<file path="src/rtl/vga_fill_engine.sv">
// Rectangle fill engine on the CPU-to-framebuffer write path.
// Ordinary CPU writes pass through and take priority over engine writes.
module vga_fill_engine #(
  parameter int WIDTH  = 640,
  parameter int HEIGHT = 480
) (
  input  logic        clk,
  input  logic        reset,
  input  logic [23:0] cpu_addr,
  input  logic [31:0] cpu_datain,
  input  logic        cpu_we,
  output logic [23:0] fb_addr,
  output logic [31:0] fb_datain,
  output logic        fb_we,
  output logic        busy,
  output logic        done
);

  typedef enum logic [1:0] {
    S_IDLE,
    S_FILL,
    S_SWAP,
    S_DONE
  } state_t;

  localparam logic [23:0] A_RECT0 = 24'hfffff0;
  localparam logic [23:0] A_RECT1 = 24'hfffff4;
  localparam logic [23:0] A_CMD   = 24'hfffff8;
  localparam logic [23:0] A_SWAP  = 24'hfffffc;
  localparam logic [9:0]  XMAX    = 10'(WIDTH - 1);
  localparam logic [9:0]  YMAX    = 10'(HEIGHT - 1);

  state_t      state_q;
  logic [9:0]  rx0_q, ry0_q, rx1_q, ry1_q;
  logic [9:0]  wx0_q, wx1_q, wy1_q;
  logic [9:0]  x_q, y_q;
  logic        col_q, swap_q;
  logic        busy_q, done_q;

  logic        wr_rect0, wr_rect1, wr_cmd;
  logic        is_reg, stall;
  logic [9:0]  x1_d, y1_d;
  logic        empty_d;
  logic        eng_we;
  logic [23:0] eng_addr;
  logic [31:0] eng_data;

  // Decode CPU writes: engine registers vs. framebuffer pass-through
  always_comb begin
    wr_rect0 = cpu_we && (cpu_addr == A_RECT0);
    wr_rect1 = cpu_we && (cpu_addr == A_RECT1);
    wr_cmd   = cpu_we && (cpu_addr == A_CMD);
    is_reg   = (cpu_addr == A_RECT0) || (cpu_addr == A_RECT1) ||
               (cpu_addr == A_CMD);
    stall    = cpu_we && !is_reg;
  end

  // Clamp far corner to the screen and detect an empty rectangle
  always_comb begin
    x1_d    = (rx1_q > XMAX) ? XMAX : rx1_q;
    y1_d    = (ry1_q > YMAX) ? YMAX : ry1_q;
    empty_d = (rx0_q > x1_d) || (ry0_q > y1_d) ||
              (rx0_q > XMAX) || (ry0_q > YMAX);
  end

  // Engine write port, suppressed while a CPU write owns the bus
  always_comb begin
    eng_we   = !stall && ((state_q == S_FILL) || (state_q == S_SWAP));
    eng_addr = (state_q == S_SWAP) ? A_SWAP : {4'h0, y_q, x_q};
    eng_data = (state_q == S_SWAP) ? 32'h0 : {31'b0, col_q};
  end

  // Framebuffer bus mux: CPU pass-through has priority
  always_comb begin
    if (stall) begin
      fb_we     = 1'b1;
      fb_addr   = cpu_addr;
      fb_datain = cpu_datain;
    end else begin
      fb_we     = eng_we;
      fb_addr   = eng_addr;
      fb_datain = eng_data;
    end
  end

  assign busy = busy_q;
  assign done = done_q;

  // Register file, operation latch and fill sequencer
  always_ff @(posedge clk) begin
    if (reset) begin
      state_q <= S_IDLE;
      rx0_q   <= '0;
      ry0_q   <= '0;
      rx1_q   <= '0;
      ry1_q   <= '0;
      wx0_q   <= '0;
      wx1_q   <= '0;
      wy1_q   <= '0;
      x_q     <= '0;
      y_q     <= '0;
      col_q   <= 1'b0;
      swap_q  <= 1'b0;
      busy_q  <= 1'b0;
      done_q  <= 1'b0;
    end else begin
      done_q <= 1'b0;
      if (wr_rect0) begin
        rx0_q <= cpu_datain[9:0];
        ry0_q <= cpu_datain[25:16];
      end
      if (wr_rect1) begin
        rx1_q <= cpu_datain[9:0];
        ry1_q <= cpu_datain[25:16];
      end
      unique case (state_q)
        S_IDLE: begin
          if (wr_cmd) begin
            col_q  <= cpu_datain[0];
            swap_q <= cpu_datain[1];
            wx0_q  <= rx0_q;
            wx1_q  <= x1_d;
            wy1_q  <= y1_d;
            x_q    <= rx0_q;
            y_q    <= ry0_q;
            busy_q <= 1'b1;
            if (!empty_d) begin
              state_q <= S_FILL;
            end else if (cpu_datain[1]) begin
              state_q <= S_SWAP;
            end else begin
              state_q <= S_DONE;
              done_q  <= 1'b1;
            end
          end
        end
        S_FILL: begin
          if (!stall) begin
            if (x_q == wx1_q) begin
              if (y_q == wy1_q) begin
                if (swap_q) begin
                  state_q <= S_SWAP;
                end else begin
                  state_q <= S_DONE;
                  done_q  <= 1'b1;
                end
              end else begin
                x_q <= wx0_q;
                y_q <= y_q + 10'd1;
              end
            end else begin
              x_q <= x_q + 10'd1;
            end
          end
        end
        S_SWAP: begin
          if (!stall) begin
            state_q <= S_DONE;
            done_q  <= 1'b1;
          end
        end
        S_DONE: begin
          state_q <= S_IDLE;
          busy_q  <= 1'b0;
        end
        default: state_q <= S_IDLE;
      endcase
    end
  end

endmodule

</file>
<file path="config.mk">
export PLATFORM = asap7
export DESIGN_NAME = vga_fill_engine
export DESIGN_NICKNAME = d
export VERILOG_FILES = /design/src/rtl/vga_fill_engine.sv
export SDC_FILE = /design/constraint.sdc
export NUM_CORES = 1
export LEC_CHECK = 0
export ABC_AREA = 1
export BUFFER_PORTS_ARGS = -buffer_cell BUFx2_ASAP7_75t_R
export CAP_MARGIN = 20
export CORE_UTILIZATION = 40
export CORNER = TC
export CTS_CLUSTER_SIZE = 40
export DETAILED_ROUTE_END_ITERATION = 7
export PLACE_DENSITY = 0.7
export SLEW_MARGIN = 25
export SYNTH_ARGS = -nofsm -noshare
export SYNTH_HDL_FRONTEND = slang
export SYNTH_SLANG_ARGS = --single-unit
</file>
<file path="constraint.sdc">
# times in ps, capacitances in fF
create_clock -name clk -period 315 [get_ports clk]
set_clock_uncertainty 20 [all_clocks]
set_input_delay 0 -clock clk [delete_from_list [all_inputs] [get_ports clk]]
set_output_delay 0 -clock clk [all_outputs]
set_load 2 [all_outputs]
</file>
# Yosys cells after proc, flatten, opt, wreduce, memory -nomap -nowiden
# Index checks and enable logic that the tools add are counted.
# op_classes
n_lt_le_gt_ge	6
n_eq_ne	15
add_sub_neg	2
reduce_logical	21
n_mux	37
# op_table
op	count
2-to-1 mux 10 bit	10
== test 24 bit (second input constant)	3
2-to-1 mux 24 bit	2
case mux 10 bit (2 select lines)	2
2-to-1 mux 32 bit	1
adder 10 x 1 -> 10 bit (second input constant)	2
== test 10 bit	2
> comparator 10 bit	2
> comparator 10 bit (second input constant)	2
> comparator 10 x 9 -> 1 bit (second input constant)	2
2-to-1 mux 1 bit	13
2-to-1 mux 2 bit	6
AND reduction 5 bit	2
inequality test 2 bit (second input constant)	4
case mux 2 bit (4 select lines)	1
logical OR 1 bit	6
logical AND 1 bit	5
== test 2 bit (second input constant)	2
inequality test 2 x 1 -> 1 bit (second input constant)	2
AND reduction 2 bit	2
AND reduction 4 bit	1
nonzero test 2 bit	2
inequality test 3 bit (second input constant)	1
case mux 1 bit (3 select lines)	1
other kinds (4)	5
# totals
output_inout_bits	59
ff_bits	96
in_bits	59

# Depth between registers and ports, before layout
# Gate-level depths: netlist of the first run.
# depth
word_depth	9
mapped_depth	14
depth_no_buf	13

# Least setup slack after synthesis of the first run
# Ideal clock, no wire load.
# synth_timing
path_type	register to register
from	register x_q[1]
to	register x_q[8]
t_required_ps	274.1
n_path_buf	1
synth_period_minus_slack_ps	339.6
path_slack_ps	-24.6
path_stages_with_launch	10
arrival_ps	298.7
cell_sequence	DFFHQNx1 > XOR2x2 > OR4x1 > NOR3x2 > INVx4 > OR3x1 > NAND2x2 > BUFx12f > AOI211x1 > NOR2x1
# synth_via
elab_chain_len	4
elab_cells_between_ends	7
cone_classes	add/sub: 1; eq/ne: 2; mux: 3; reduce/logical: 1
# synth_lines
item	line_no	rtl
from (decl)	36	logic [9:0] x_q, y_q;
from (signal assigned)	124	x_q <= rx0_q;
from (signal assigned)	148	x_q <= wx0_q;
from (signal assigned)	152	x_q <= x_q + 10'd1;
adder 10 x 1 -> 10 bit or == test 10 bit (tied branches)	152, 139	
2-to-1 mux 10 bit	139	if (x_q == wx1_q) begin
2-to-1 mux 10 bit	138	if (!stall) begin
case mux 10 bit (2 select lines)	116	unique case (state_q)
# Several ways; a longest one is shown, not always the timed one. The select of a mux whose other input is x is not followed.
# A chain may end at the register's enable or synchronous reset.

# Final worst setup path of the first run
# layout_timing
from	register ry1_q[9]
to	register state_q[1]
# layout_via
elab_chain_len	9
# layout_lines
item	line_no	rtl
from (decl)	34	logic [9:0] rx0_q, ry0_q, rx1_q, ry1_q;
from (signal assigned)	114	ry1_q <= cpu_datain[25:16];
> comparator 10 x 9 -> 1 bit	61	y1_d = (ry1_q > YMAX) ? YMAX : ry1_q;
2-to-1 mux 10 bit (*)	61	
> comparator 10 bit (*)	62	empty_d = (rx0_q > x1_d) || (ry0_q > y1_d) ||
logical OR 1 bit (*) (2 in a row)	62	
logical OR 1 bit (*)	63	(rx0_q > XMAX) || (ry0_q > YMAX);
2-to-1 mux 2 bit (*)	127	if (!empty_d) begin
2-to-1 mux 2 bit (*)	118	if (wr_cmd) begin
case mux 2 bit (4 select lines) (*)	116	
to (signal assigned)	128	state_q <= S_FILL;
to (signal assigned)	130	state_q <= S_SWAP;
to (signal assigned)	132	state_q <= S_DONE;
to (decl)	33	state_t state_q;
# Mark *: on every way between the ends. The rest lies on a longest branch, timed or not. The select of a mux whose other input is x is not followed.

==> run_summary.xml, run 1 <==
<?xml version="1.0" encoding="UTF-8"?>
<metrics>
  <group name="setup_path">
    <metric name="worst_setup_path_start_kind" unit="">register</metric>
    <metric name="worst_setup_path_end_kind" unit="">register</metric>
    <metric name="timing.critical_path.max_delay_family" unit="">simple AND/OR/NAND/NOR gates</metric>
    <metric name="cp.buffers_inverters" unit="">2</metric>
    <metric name="arrival" unit="ps">365</metric>
    <metric name="timing.critical_path.cells" unit="">INVx2 &gt; AOI21x1 &gt; BUFx6f &gt; NAND2x1 &gt; XOR2x2 &gt; NAND3x2 &gt; NOR2x1 &gt; NAND2x1 &gt; OAI21x1 &gt; NAND2x1 &gt; OAI21x1 &gt; AOI21x1</metric>
    <metric name="cp_slowest_stage_delay" unit="ps">81</metric>
    <metric name="cp_max_fo" unit="">8</metric>
    <metric name="worst_ep_required_time" unit="ps">346</metric>
    <metric name="setup.worst_path.class" unit="">reg2reg</metric>
    <metric name="cp_common_cell" unit="">NAND2x1</metric>
    <metric name="crit_path_top_delay_cell" unit="">DFFHQNx2</metric>
  </group>
  <group name="detailed_routing">
    <metric name="drtIter0Drc" unit="">184</metric>
    <metric name="drc" unit="">0</metric>
    <metric name="drtPass1Iterations" unit="">3</metric>
    <metric name="detail_route.wirelength.m2" unit="um">920</metric>
    <metric name="detailroute.wirelength.m4" unit="um">168</metric>
    <metric name="routed-via-count" unit="">7457</metric>
    <metric name="m3WireLength" unit="um">863</metric>
    <metric name="drt_wl_total" unit="mm">2.00</metric>
    <metric name="post_drt_via_cell_ratio" unit="">6.32</metric>
    <metric name="drtAntennaViolNets" unit="">0</metric>
    <metric name="average_wire_per_standard_cell" unit="um">1.70</metric>
  </group>
  <group name="power">
    <metric name="power_density" unit="nW/um^2">5660</metric>
    <metric name="worst_ir_drop_vdd" unit="uV">2490</metric>
    <metric name="total_leakage_power" unit="nW">143</metric>
    <metric name="total_power" unit="mW">0.689</metric>
  </group>
  <group name="placement">
    <metric name="placed_cells" unit="">1039</metric>
    <metric name="gpl.final_weighted_congestion" unit="">0.575</metric>
    <metric name="portBuffers" unit="">117</metric>
    <metric name="dp_slack" unit="ps">-17.8</metric>
    <metric name="placedInstanceArea" unit="sq um">109</metric>
    <metric name="dp_hpwl" unit="mm">1.47</metric>
  </group>
  <group name="clock_tree">
    <metric name="worstSkewPairLatency" unit="ps">67</metric>
    <metric name="numCtsBuffers" unit="">9</metric>
    <metric name="clkSlewWorstSetupHoldPaths" unit="ps">29</metric>
    <metric name="tritoncts" unit="">done</metric>
    <metric name="cts-root-to-sink-buffers" unit="">2</metric>
    <metric name="clock_tree.root_cell" unit="">BUFx4</metric>
    <metric name="htreeDepth" unit="">3</metric>
    <metric name="tritoncts_num_sinks" unit="">95</metric>
  </group>
  <group name="yosys">
    <metric name="synth_flop_cell" unit="">DFFHQNx1</metric>
    <metric name="synthesis.instances" unit="">754</metric>
    <metric name="mappedNetlistArea" unit="sq um">90.7</metric>
    <metric name="netlist-cell-type-count" unit="">36</metric>
    <metric name="syn_avg_cell_area" unit="sq um">0.120</metric>
    <metric name="async_flop_share" unit="">0</metric>
    <metric name="synth-warning-count" unit="">1</metric>
    <metric name="yosysSeqAreaShare" unit="">0.305</metric>
    <metric name="synth-seq-cells" unit="">95</metric>
    <metric name="syn_nets" unit="">813</metric>
  </group>
  <group name="sta">
    <metric name="hold_ws" unit="ps">4.05</metric>
    <metric name="setup_slack" unit="ps">-19.0</metric>
    <metric name="rsz0062_at_grt" unit="">yes</metric>
    <metric name="fmax" unit="GHz">2.99</metric>
    <metric name="tns" unit="ps">-270</metric>
    <metric name="final_min_period_over_clock_period" unit="">1.06</metric>
    <metric name="finalSetupViolCount" unit="">23</metric>
    <metric name="finalWorstPathRequiredPeriod" unit="ps">334</metric>
    <metric name="relative_slew_slack" unit="">0.571</metric>
    <metric name="hold_viol" unit="">0</metric>
    <metric name="actual_transition_at_the_worst_max_transition_pin" unit="ps">137</metric>
    <metric name="finalMaxSlewViolations" unit="">0</metric>
  </group>
  <group name="worst_hold_path">
    <metric name="holdCritPathClass" unit="">in2reg</metric>
  </group>
  <group name="die">
    <metric name="die_w" unit="um">17.1</metric>
    <metric name="floorplan.io_pins" unit="">118</metric>
    <metric name="initial_utilization" unit="">0.407</metric>
    <metric name="rows" unit="">55</metric>
    <metric name="dieHeight" unit="um">17.1</metric>
    <metric name="die_area" unit="sq um">291</metric>
    <metric name="core_region_area" unit="sq um">223</metric>
  </group>
  <group name="outcome">
    <metric name="violations" unit="">negative setup slack</metric>
    <metric name="run_status" unit="">finished with violations</metric>
  </group>
  <group name="layout">
    <metric name="num-nets-final" unit="">1123</metric>
    <metric name="filler_cell_count" unit="">1129</metric>
    <metric name="area_growth_syn_to_layout" unit="%">34.3</metric>
    <metric name="post_layout_cell_count" unit="">1179</metric>
    <metric name="finalCoreUtilization" unit="">0.547</metric>
    <metric name="final_layout_size_suffix_gt1_frac" unit="">0.535</metric>
    <metric name="final_design_area_no_fill" unit="sq um">122</metric>
    <metric name="n_antenna_cell" unit="">0</metric>
  </group>
  <group name="grt">
    <metric name="grt-ovfl-total" unit="">0</metric>
    <metric name="global_route.usage.total" unit="">0.0838</metric>
    <metric name="grt_first_pass_wirelength" unit="mm">3.19</metric>
    <metric name="vias_in_the_first_global_route" unit="">6912</metric>
    <metric name="maximum_number_of_pins_on_one_net_before_global_route_repair" unit="">60</metric>
  </group>
  <group name="flow_run">
    <metric name="maxCapViolations" unit="">0</metric>
  </group>
</metrics>
[synth_stat cells (2+ instances only)]
master    number  share of area
XNOR2x2        5         0.0088
OAI22x1        8          0.013
NAND2x2        2         0.0032
INVx2          7         0.0045
OAI21x1       21          0.027
OA211x2       49          0.063
AO21x1        78          0.075
NAND2x1       91          0.088
OR3x1          6         0.0058
OA21x2        37          0.042
DFFHQNx1      95           0.31
AND3x1         9         0.0087
AOI211x1       5         0.0096
NOR3x1         3         0.0053
BUFx3          6         0.0058
XOR2x2        28          0.049
AOI22x1        2         0.0032
AOI21x1       52          0.067
AND2x2        47          0.045
OR2x2          2         0.0019
AND4x1         7         0.0079
NAND3x1        6          0.011
AO22x1         2         0.0029
OR4x1          3         0.0034
BUFx6f         2         0.0032
BUFx2         38          0.031
NOR2x1        64          0.062
INVx1         71          0.034
[report_power, final]
part	leakage [nW]	internal (mW)	total (mW)	switching [mW]
sequential	20.9	0.354	0.354	0.000000174
combinational	119	0.0460	0.0842	0.0381
clock	2.98	0.122	0.251	0.129
[worst reg2reg max path, stage by stage (launching register included)]
cell and delay (ps):
DFFHQNx2 81, INVx2 15, AOI21x1 12, BUFx6f 24
NAND2x1 20, XOR2x2 35, NAND3x2 19, NOR2x1 15
NAND2x1 15, OAI21x1 16, NAND2x1 21, OAI21x1 14
AOI21x1 13
[path summary, 6_finish.rpt]
path	cells past startpoint	slack [ps]	from	end
setup / recovery	12	-19	ry1_q[9]	state_q[1]
hold / removal	5	4	cpu_datain[0]	rx0_q[0]
setup reg to reg	12	-19	ry1_q[9]	state_q[1]
hold reg to reg	1	31	wx0_q[2]	wx0_q[2]
[kinds of logic (layout without fill, tap and decap cells)]
| kind of cell | after synthesis | after routing | synth area share |
|---|---|---|---|
| AOI/OAI and AO/OA | 255 | 255 | 0.303 |
| and+or+nand+nor | 243 | 243 | 0.248 |
| buffers and inverters | 126 | 441 | 0.0821 |
| DFF | 95 | 95 | 0.305 |
| xor gates and xnor gates | 34 | 34 | 0.0603 |
| adders and majority gates | 1 | 1 | 0.00145 |
[flip-flops by register name (all words and copies together), names as in the netlist, 2 cells and up]
| name | count |
|---|---|
| wx0_q | 10 |
| ry0_q | 10 |
| y_q | 10 |
| ry1_q | 10 |
| rx0_q | 10 |
| wx1_q | 10 |
| x_q | 10 |
| state_q | 2 |
| wy1_q | 9 |
| rx1_q | 10 |
[cells in the final DEF, fill, tap and decap left out, types with 2 or more instances in the layout]
cell / n
XNOR2x2: 5
AO21x1: 78
AOI22x1: 2
OAI21x1: 21
INVx6: 2
NOR3x1: 3
BUFx2: 221
INVx2: 12
AND4x1: 7
OR2x2: 2
OA211x2: 49
AND2x2: 47
AOI21x1: 52
XOR2x2: 28
OAI22x1: 8
AOI211x1: 5
OR4x1: 3
NAND3x1: 5
OA21x2: 37
NAND2x2: 11
BUFx3: 106
NOR2x2: 10
NOR2x1: 54
BUFx10: 3
BUFx6f: 18
NAND2x1: 82
AND3x1: 9
AO22x1: 2
DFFHQNx1: 93
BUFx4: 9
DFFHQNx2: 2
INVx1: 65
OR3x1: 6
[routing by layer]
layer	up-vias	part of all wire	GRT usage
M1	3127	-	-
M2	3961	0.46	0.216
M3	323	0.43	0.152
M4	46	0.084	0.0193
M5	0	0.024	0.0238
M6	0	0	0
M7	-	0	0
[cell type report]
type / count / area (sq um) / area share
tap: 110 / 3.21 / 0.0263
multi-input combinational: 533 / 56.8 / 0.466
sequential: 95 / 27.7 / 0.227
clock buffer: 13 / 1.88 / 0.0154
clock inverter: 3 / 0.335 / 0.00275
inverter: 79 / 3.70 / 0.0304
timing repair buffer: 346 / 28.2 / 0.231
[repair_timing]
| item | 4_1_cts | 5_1_grt |
|---|---|---|
| hold buffers | 104 | 0 |
| setup buffers | 13 | 6 |
| hold endpoints to repair | 67 | 0 |
| gates cloned | 1 | 0 |
| gates resized for setup | 21 | 13 |
| endpoints found under the setup margin | 32 | 47 |
| pin swaps | 24 | 24 |
Note: power is estimated with default switching activity, not from simulation.
==> run 2, diff against run 1 <==
--- a/config.mk
+++ b/config.mk
@@ -13,6 +13,7 @@
 export CTS_CLUSTER_SIZE = 40
 export DETAILED_ROUTE_END_ITERATION = 7
 export PLACE_DENSITY = 0.7
+export SKIP_LAST_GASP = 1
 export SLEW_MARGIN = 25
 export SYNTH_ARGS = -nofsm -noshare
 export SYNTH_HDL_FRONTEND = slang
==> run_summary.xml, run 2 (same netlist as run 1, synthesis figures left out) <==
<?xml version="1.0" encoding="UTF-8"?>
<metrics>
  <group name="outcome">
    <metric name="run_status" unit="">finished with violations</metric>
    <metric name="violations" unit="">negative setup slack</metric>
  </group>
  <group name="power">
    <metric name="total_leakage_power" unit="nW">143</metric>
    <metric name="clock_power_share" unit="">0.365</metric>
    <metric name="netSwitchingPower" unit="mW">0.168</metric>
    <metric name="pwr-share-seq" unit="">0.513</metric>
    <metric name="p_sw_frac" unit="">0.243</metric>
    <metric name="total_power" unit="mW">0.690</metric>
    <metric name="power_density" unit="nW/um^2">5660</metric>
    <metric name="p_int" unit="mW">0.522</metric>
    <metric name="worst_ir_drop_vdd" unit="uV">2490</metric>
    <metric name="p_comb_frac" unit="">0.122</metric>
  </group>
  <group name="grt">
    <metric name="grt-ovfl-total" unit="">0</metric>
    <metric name="vias_in_the_first_global_route" unit="">6909</metric>
    <metric name="grt_first_pass_wirelength" unit="mm">3.19</metric>
    <metric name="maximum_number_of_pins_on_one_net_before_global_route_repair" unit="">60</metric>
    <metric name="global_route.usage.total" unit="">0.0838</metric>
  </group>
  <group name="die">
    <metric name="dieHeight" unit="um">17.1</metric>
    <metric name="core_region_area" unit="sq um">223</metric>
    <metric name="floorplan.io_pins" unit="">118</metric>
    <metric name="initial_utilization" unit="">0.407</metric>
    <metric name="die_w" unit="um">17.1</metric>
    <metric name="die_area" unit="sq um">291</metric>
    <metric name="rows" unit="">55</metric>
  </group>
  <group name="clock_tree">
    <metric name="tritoncts_num_sinks" unit="">95</metric>
    <metric name="worstSkewPairLatency" unit="ps">67</metric>
    <metric name="clock_tree.root_cell" unit="">BUFx4</metric>
    <metric name="numCtsBuffers" unit="">9</metric>
    <metric name="tritoncts" unit="">done</metric>
    <metric name="clkSlewWorstSetupHoldPaths" unit="ps">29</metric>
    <metric name="cts-root-to-sink-buffers" unit="">2</metric>
    <metric name="htreeDepth" unit="">3</metric>
  </group>
  <group name="layout">
    <metric name="finalCoreUtilization" unit="">0.547</metric>
    <metric name="num-nets-final" unit="">1123</metric>
    <metric name="filler_cell_count" unit="">1131</metric>
    <metric name="area_growth_syn_to_layout" unit="%">34.3</metric>
    <metric name="n_antenna_cell" unit="">0</metric>
    <metric name="layout_commonest_cell" unit="">BUFx2</metric>
    <metric name="final_layout_size_suffix_gt1_frac" unit="">0.534</metric>
    <metric name="most-common-layout-cells" unit="">BUFx2, BUFx3, DFFHQNx1</metric>
  </group>
  <group name="setup_path">
    <metric name="setup.reg_to_reg.worst_slack" unit="ps">-19</metric>
    <metric name="rr_endpoint" unit="">state_q[1]</metric>
    <metric name="worst_setup_path_start_kind" unit="">register</metric>
    <metric name="worst_ep_required_time" unit="ps">346</metric>
    <metric name="r2r-start" unit="">ry1_q[9]</metric>
    <metric name="cp_max_fo" unit="">8</metric>
    <metric name="arrival" unit="ps">365</metric>
    <metric name="setup.worst_path.class" unit="">reg2reg</metric>
    <metric name="worstRegToRegCells" unit="">12</metric>
    <metric name="worst_setup_path_end_kind" unit="">register</metric>
  </group>
  <group name="worst_hold_path">
    <metric name="holdCritPathClass" unit="">in2reg</metric>
    <metric name="timing.hold.worst.start" unit="">cpu_datain[0]</metric>
    <metric name="min_path_cells" unit="">5</metric>
    <metric name="hold_path_end" unit="">col_q</metric>
  </group>
  <group name="placement">
    <metric name="gpl.final_weighted_congestion" unit="">0.575</metric>
    <metric name="dp_hpwl" unit="mm">1.47</metric>
    <metric name="portBuffers" unit="">117</metric>
    <metric name="dp_slack" unit="ps">-17.8</metric>
  </group>
  <group name="sta">
    <metric name="finalMaxSlewViolations" unit="">0</metric>
    <metric name="actual_transition_at_the_worst_max_transition_pin" unit="ps">138</metric>
    <metric name="finalWorstPathRequiredPeriod" unit="ps">334</metric>
    <metric name="finalSetupViolCount" unit="">23</metric>
    <metric name="setup_slack" unit="ps">-18.7</metric>
    <metric name="tns" unit="ps">-262</metric>
    <metric name="fmax" unit="GHz">3.00</metric>
    <metric name="final_min_period_over_clock_period" unit="">1.06</metric>
    <metric name="relative_slew_slack" unit="">0.568</metric>
    <metric name="rsz0062_at_grt" unit="">yes</metric>
    <metric name="hold_viol" unit="">0</metric>
  </group>
  <group name="flow_run">
    <metric name="maxCapViolations" unit="">0</metric>
  </group>
  <group name="detailed_routing">
    <metric name="drtAntennaViolNets" unit="">0</metric>
    <metric name="drtIter0Drc" unit="">171</metric>
    <metric name="post_drt_via_cell_ratio" unit="">6.32</metric>
    <metric name="average_wire_per_standard_cell" unit="um">1.70</metric>
    <metric name="routed-via-count" unit="">7450</metric>
    <metric name="drtPass1Iterations" unit="">4</metric>
    <metric name="drc" unit="">0</metric>
    <metric name="drt_wl_total" unit="mm">2.00</metric>
  </group>
</metrics>
==> run 2: power groups by stage <==
stage / Sequential, mW / Clock (mW) / Combinational, mW
after floorplan: 0.370 / 0 / 0.0362
after global placement: 0.370 / 0 / 0.0667
after detailed placement: 0.370 / 0 / 0.0671
after CTS: 0.354 / 0.254 / 0.0841
after global routing: 0.354 / 0.264 / 0.0880
final: 0.354 / 0.252 / 0.0843
==> run 2: repair_timing <==
action	4_1_cts	5_1_grt
hold endpoints to repair	67	0
setup buffers	13	6
gates resized for setup	20	13
setup endpoints to repair	32	45
gates cloned	1	0
hold buffers	104	0
pin swaps	20	27
==> run 2: worst max path at each step <==
| stage | startpoint | endpoint | slack [ps] | cells past startpoint |
|---|---|---|---|---|
| 6_report | ry1_q[9] | state_q[1] | -19 | 12 |
| 5_1_grt | ry1_q[9] | state_q[1] | -29 | 12 |
| 2_1_floorplan | x_q[2] | x_q[8] | -21 | 10 |
| 3_5_place_dp | rx1_q[9] | done | -18 | 11 |
| 3_3_place_gp | rx1_q[9] | done | -15 | 11 |
| 4_1_cts | rx1_q[9] | state_q[1] | -19 | 11 |
==> run 2: per-stage QoR <==
step / instances / instance area (sq um) / hold slack [ps]
final: 1179 / 122 / 4.34
after global placement: 1039 / 109 / 18.4
after global routing: 1179 / 122 / 1.14
after floorplan: 754 / 90.9 / -0.598
after detailed placement: 1039 / 109 / 18.8
after CTS: 1173 / 121 / 1.55
==> run 2: worst max-delay path: stages (launching register included) <==
cell and delay, ps:
DFFHQNx2 81, INVx2 14, AOI21x1 11, BUFx6f 24
NAND2x1 18, XOR2x2 35, NAND3x2 19, NOR2x1 14
NAND2x1 15, OAI21x1 16, NAND2x1 21, OAI21x1 13
AOI21x1 12
==> run 2: layout make-up <==
class	count	area (sq um)	share of cell area
Clock buffer	13	1.88	0.0154
Tap cell	110	3.21	0.0263
Multi-Input combinational cell	533	56.8	0.466
Clock inverter	3	0.335	0.00275
Timing Repair Buffer	346	28.2	0.232
Sequential cell	95	27.7	0.228
Inverter	79	3.70	0.0304
==> run 2: per-layer routing <==
layer	track usage	routed length (um)	part of all wire
M5	0.0238	48	0.024
M2	0.215	916	0.46
M7	0	0	0
M6	0	0	0
M3	0.152	865	0.43
M4	0.0193	172	0.086
==> run 3, diff against run 2 <==
==> constraint.sdc (replaced) <==
# times in ps, capacitances in fF
create_clock -name clk -period 315 [get_ports clk]
set_clock_uncertainty 20 [all_clocks]
set_input_delay 63 -clock clk [delete_from_list [all_inputs] [get_ports clk]]
set_output_delay 63 -clock clk [all_outputs]
set_load 2 [all_outputs]
==> run_summary.xml, run 3 (same netlist as run 1, synthesis figures left out) <==
<?xml version="1.0" encoding="UTF-8"?>
<metrics>
  <group name="power">
    <metric name="clock_power_share" unit="">0.325</metric>
    <metric name="worst_ir_drop_vdd" unit="uV">1880</metric>
    <metric name="p_int" unit="mW">0.485</metric>
    <metric name="netSwitchingPower" unit="mW">0.152</metric>
    <metric name="pwr-share-seq" unit="">0.556</metric>
    <metric name="total_leakage_power" unit="nW">143</metric>
    <metric name="p_comb_frac" unit="">0.119</metric>
    <metric name="power_density" unit="nW/um^2">5390</metric>
    <metric name="p_sw_frac" unit="">0.239</metric>
  </group>
  <group name="die">
    <metric name="core_region_area" unit="sq um">223</metric>
    <metric name="rows" unit="">55</metric>
    <metric name="dieHeight" unit="um">17.1</metric>
    <metric name="floorplan.io_pins" unit="">118</metric>
    <metric name="initial_utilization" unit="">0.407</metric>
    <metric name="die_area" unit="sq um">291</metric>
    <metric name="die_w" unit="um">17.1</metric>
  </group>
  <group name="sta">
    <metric name="actual_transition_at_the_worst_max_transition_pin" unit="ps">130</metric>
    <metric name="tns" unit="ps">-2741</metric>
    <metric name="setup_slack" unit="ps">-52.6</metric>
    <metric name="rsz0062_at_grt" unit="">yes</metric>
    <metric name="relative_slew_slack" unit="">0.595</metric>
    <metric name="fmax" unit="GHz">2.72</metric>
    <metric name="finalMaxSlewViolations" unit="">0</metric>
    <metric name="finalWorstPathRequiredPeriod" unit="ps">368</metric>
    <metric name="final_min_period_over_clock_period" unit="">1.17</metric>
    <metric name="hold_viol" unit="">0</metric>
    <metric name="finalSetupViolCount" unit="">79</metric>
  </group>
  <group name="grt">
    <metric name="global_route.usage.total" unit="">0.0820</metric>
    <metric name="grt-ovfl-total" unit="">0</metric>
    <metric name="maximum_number_of_pins_on_one_net_before_global_route_repair" unit="">43</metric>
    <metric name="grt_first_pass_wirelength" unit="mm">3.11</metric>
    <metric name="vias_in_the_first_global_route" unit="">6628</metric>
  </group>
  <group name="layout">
    <metric name="most-common-layout-cells" unit="">BUFx3, DFFHQNx1, BUFx2</metric>
    <metric name="layout_commonest_cell" unit="">BUFx3</metric>
    <metric name="post_layout_cell_count" unit="">1115</metric>
    <metric name="num-nets-final" unit="">1060</metric>
    <metric name="multi_input_gate_area_in_the_final_layout" unit="sq um">56.4</metric>
    <metric name="filler_cell_count" unit="">1161</metric>
    <metric name="area_growth_syn_to_layout" unit="%">30.4</metric>
    <metric name="n_antenna_cell" unit="">0</metric>
    <metric name="final_layout_size_suffix_gt1_frac" unit="">0.497</metric>
    <metric name="final_design_area_no_fill" unit="sq um">118</metric>
    <metric name="area_used_by_sequential_logic_in_the_layout" unit="sq um">27.7</metric>
  </group>
  <group name="clock_tree">
    <metric name="clkSlewWorstSetupHoldPaths" unit="ps">28</metric>
    <metric name="clock_tree.root_cell" unit="">BUFx4</metric>
    <metric name="tritoncts_num_sinks" unit="">95</metric>
    <metric name="htreeDepth" unit="">3</metric>
    <metric name="cts-root-to-sink-buffers" unit="">2</metric>
    <metric name="cts_hold_repair.buffers" unit="">0</metric>
    <metric name="tritoncts" unit="">done</metric>
    <metric name="numCtsBuffers" unit="">9</metric>
    <metric name="worstSkewPairLatency" unit="ps">66</metric>
  </group>
  <group name="outcome">
    <metric name="run_status" unit="">finished with violations</metric>
    <metric name="violations" unit="">negative setup slack</metric>
  </group>
  <group name="detailed_routing">
    <metric name="routed-via-count" unit="">7145</metric>
    <metric name="drc" unit="">0</metric>
    <metric name="drtPass1Iterations" unit="">4</metric>
    <metric name="drt_wl_total" unit="mm">1.95</metric>
    <metric name="average_wire_per_standard_cell" unit="um">1.75</metric>
    <metric name="drtAntennaViolNets" unit="">0</metric>
    <metric name="post_drt_via_cell_ratio" unit="">6.41</metric>
    <metric name="drtIter0Drc" unit="">106</metric>
  </group>
  <group name="setup_path">
    <metric name="setup.worst_path.class" unit="">in2out</metric>
    <metric name="worst_ep_required_time" unit="ps">232</metric>
    <metric name="worst_setup_path_end_kind" unit="">output pin</metric>
    <metric name="cp_max_fo" unit="">5</metric>
    <metric name="arrival" unit="ps">285</metric>
    <metric name="worst_setup_path_start_kind" unit="">primary input</metric>
  </group>
  <group name="placement">
    <metric name="placedInstanceArea" unit="sq um">112</metric>
    <metric name="dp_hpwl" unit="mm">1.51</metric>
    <metric name="portBuffers" unit="">117</metric>
    <metric name="placed_cells" unit="">1077</metric>
    <metric name="gpl.final_weighted_congestion" unit="">0.566</metric>
  </group>
  <group name="flow_run">
    <metric name="maxCapViolations" unit="">0</metric>
  </group>
  <group name="worst_hold_path">
    <metric name="holdCritPathClass" unit="">in2reg</metric>
  </group>
</metrics>
run 3: cell count changes in the layout (fill, tap and decap cells not counted), sizes merged:
cell	change
BUF	-63
INV	-1
run 3: timing repair:
item | 4_1_cts | 5_1_grt
setup buffers | 16 | 1
endpoints found under the hold margin | 0 | 0
setup endpoints to repair | 80 | 80
resized for setup | 47 | 32
pin swaps | 29 | 11
cloned | 4 | 2
run 3: path summary, 6_finish.rpt:
check                           slack, ps     startpoint  depth (start not counted)         end
worst min register to register         32       wx0_q[4]                          1    wx0_q[4]
worst min-delay path                    7  cpu_datain[9]                          2    rx1_q[9]
worst max register to register        -24       rx1_q[9]                         11        done
worst max-delay path                  -53    cpu_addr[4]                         11  fb_addr[0]
run 3: layout make-up:
| class | instances | area share |
|---|---|---|
| repair buffers | 283 | 0.217 |
| clock inverters | 2 | 0.00123 |
| inverters | 79 | 0.0313 |
| multi-input cells | 533 | 0.477 |
| flip-flops and latches | 95 | 0.234 |
| well taps | 110 | 0.0271 |
| clock buffers | 13 | 0.0128 |
run 3: routing by layer:
layer  track usage  wire length, um
M4          0.0185              169
M7               0                0
M6               0                0
M5          0.0248               50
M3           0.145              825
M2           0.214              904
run 3: stage by stage:
stage               hold WS [ps]  utilization  total power [mW]  setup slack (ps)
floorplan                   30.4            -             0.407             -22.1
global placement            31.8        0.503             0.439             -56.9
detailed placement          32.6        0.503             0.439             -60.0
CTS                         5.37        0.526             0.638             -49.6
global route                3.62        0.531             0.654             -61.8
finish                      7.02        0.531             0.637             -52.6
run 3: worst max-delay path, stage by stage:
cell and delay (ps):
BUFx12f 12, AND4x1 33, NAND2x1 13, INVx1 13, OA21x2 23, AOI21x1 17
INVx2 26, BUFx6f 24, AND3x1 24, AO21x1 17, BUFx3 19
run 3: power groups by stage:
stage	logic (mW)	registers, mW	clock network, mW
4_1_cts	0.0737	0.354	0.210
3_3_place_gp	0.0692	0.370	0
6_report	0.0759	0.354	0.207
5_1_grt	0.0795	0.354	0.220
2_1_floorplan	0.0370	0.370	0
3_5_place_dp	0.0695	0.370	0
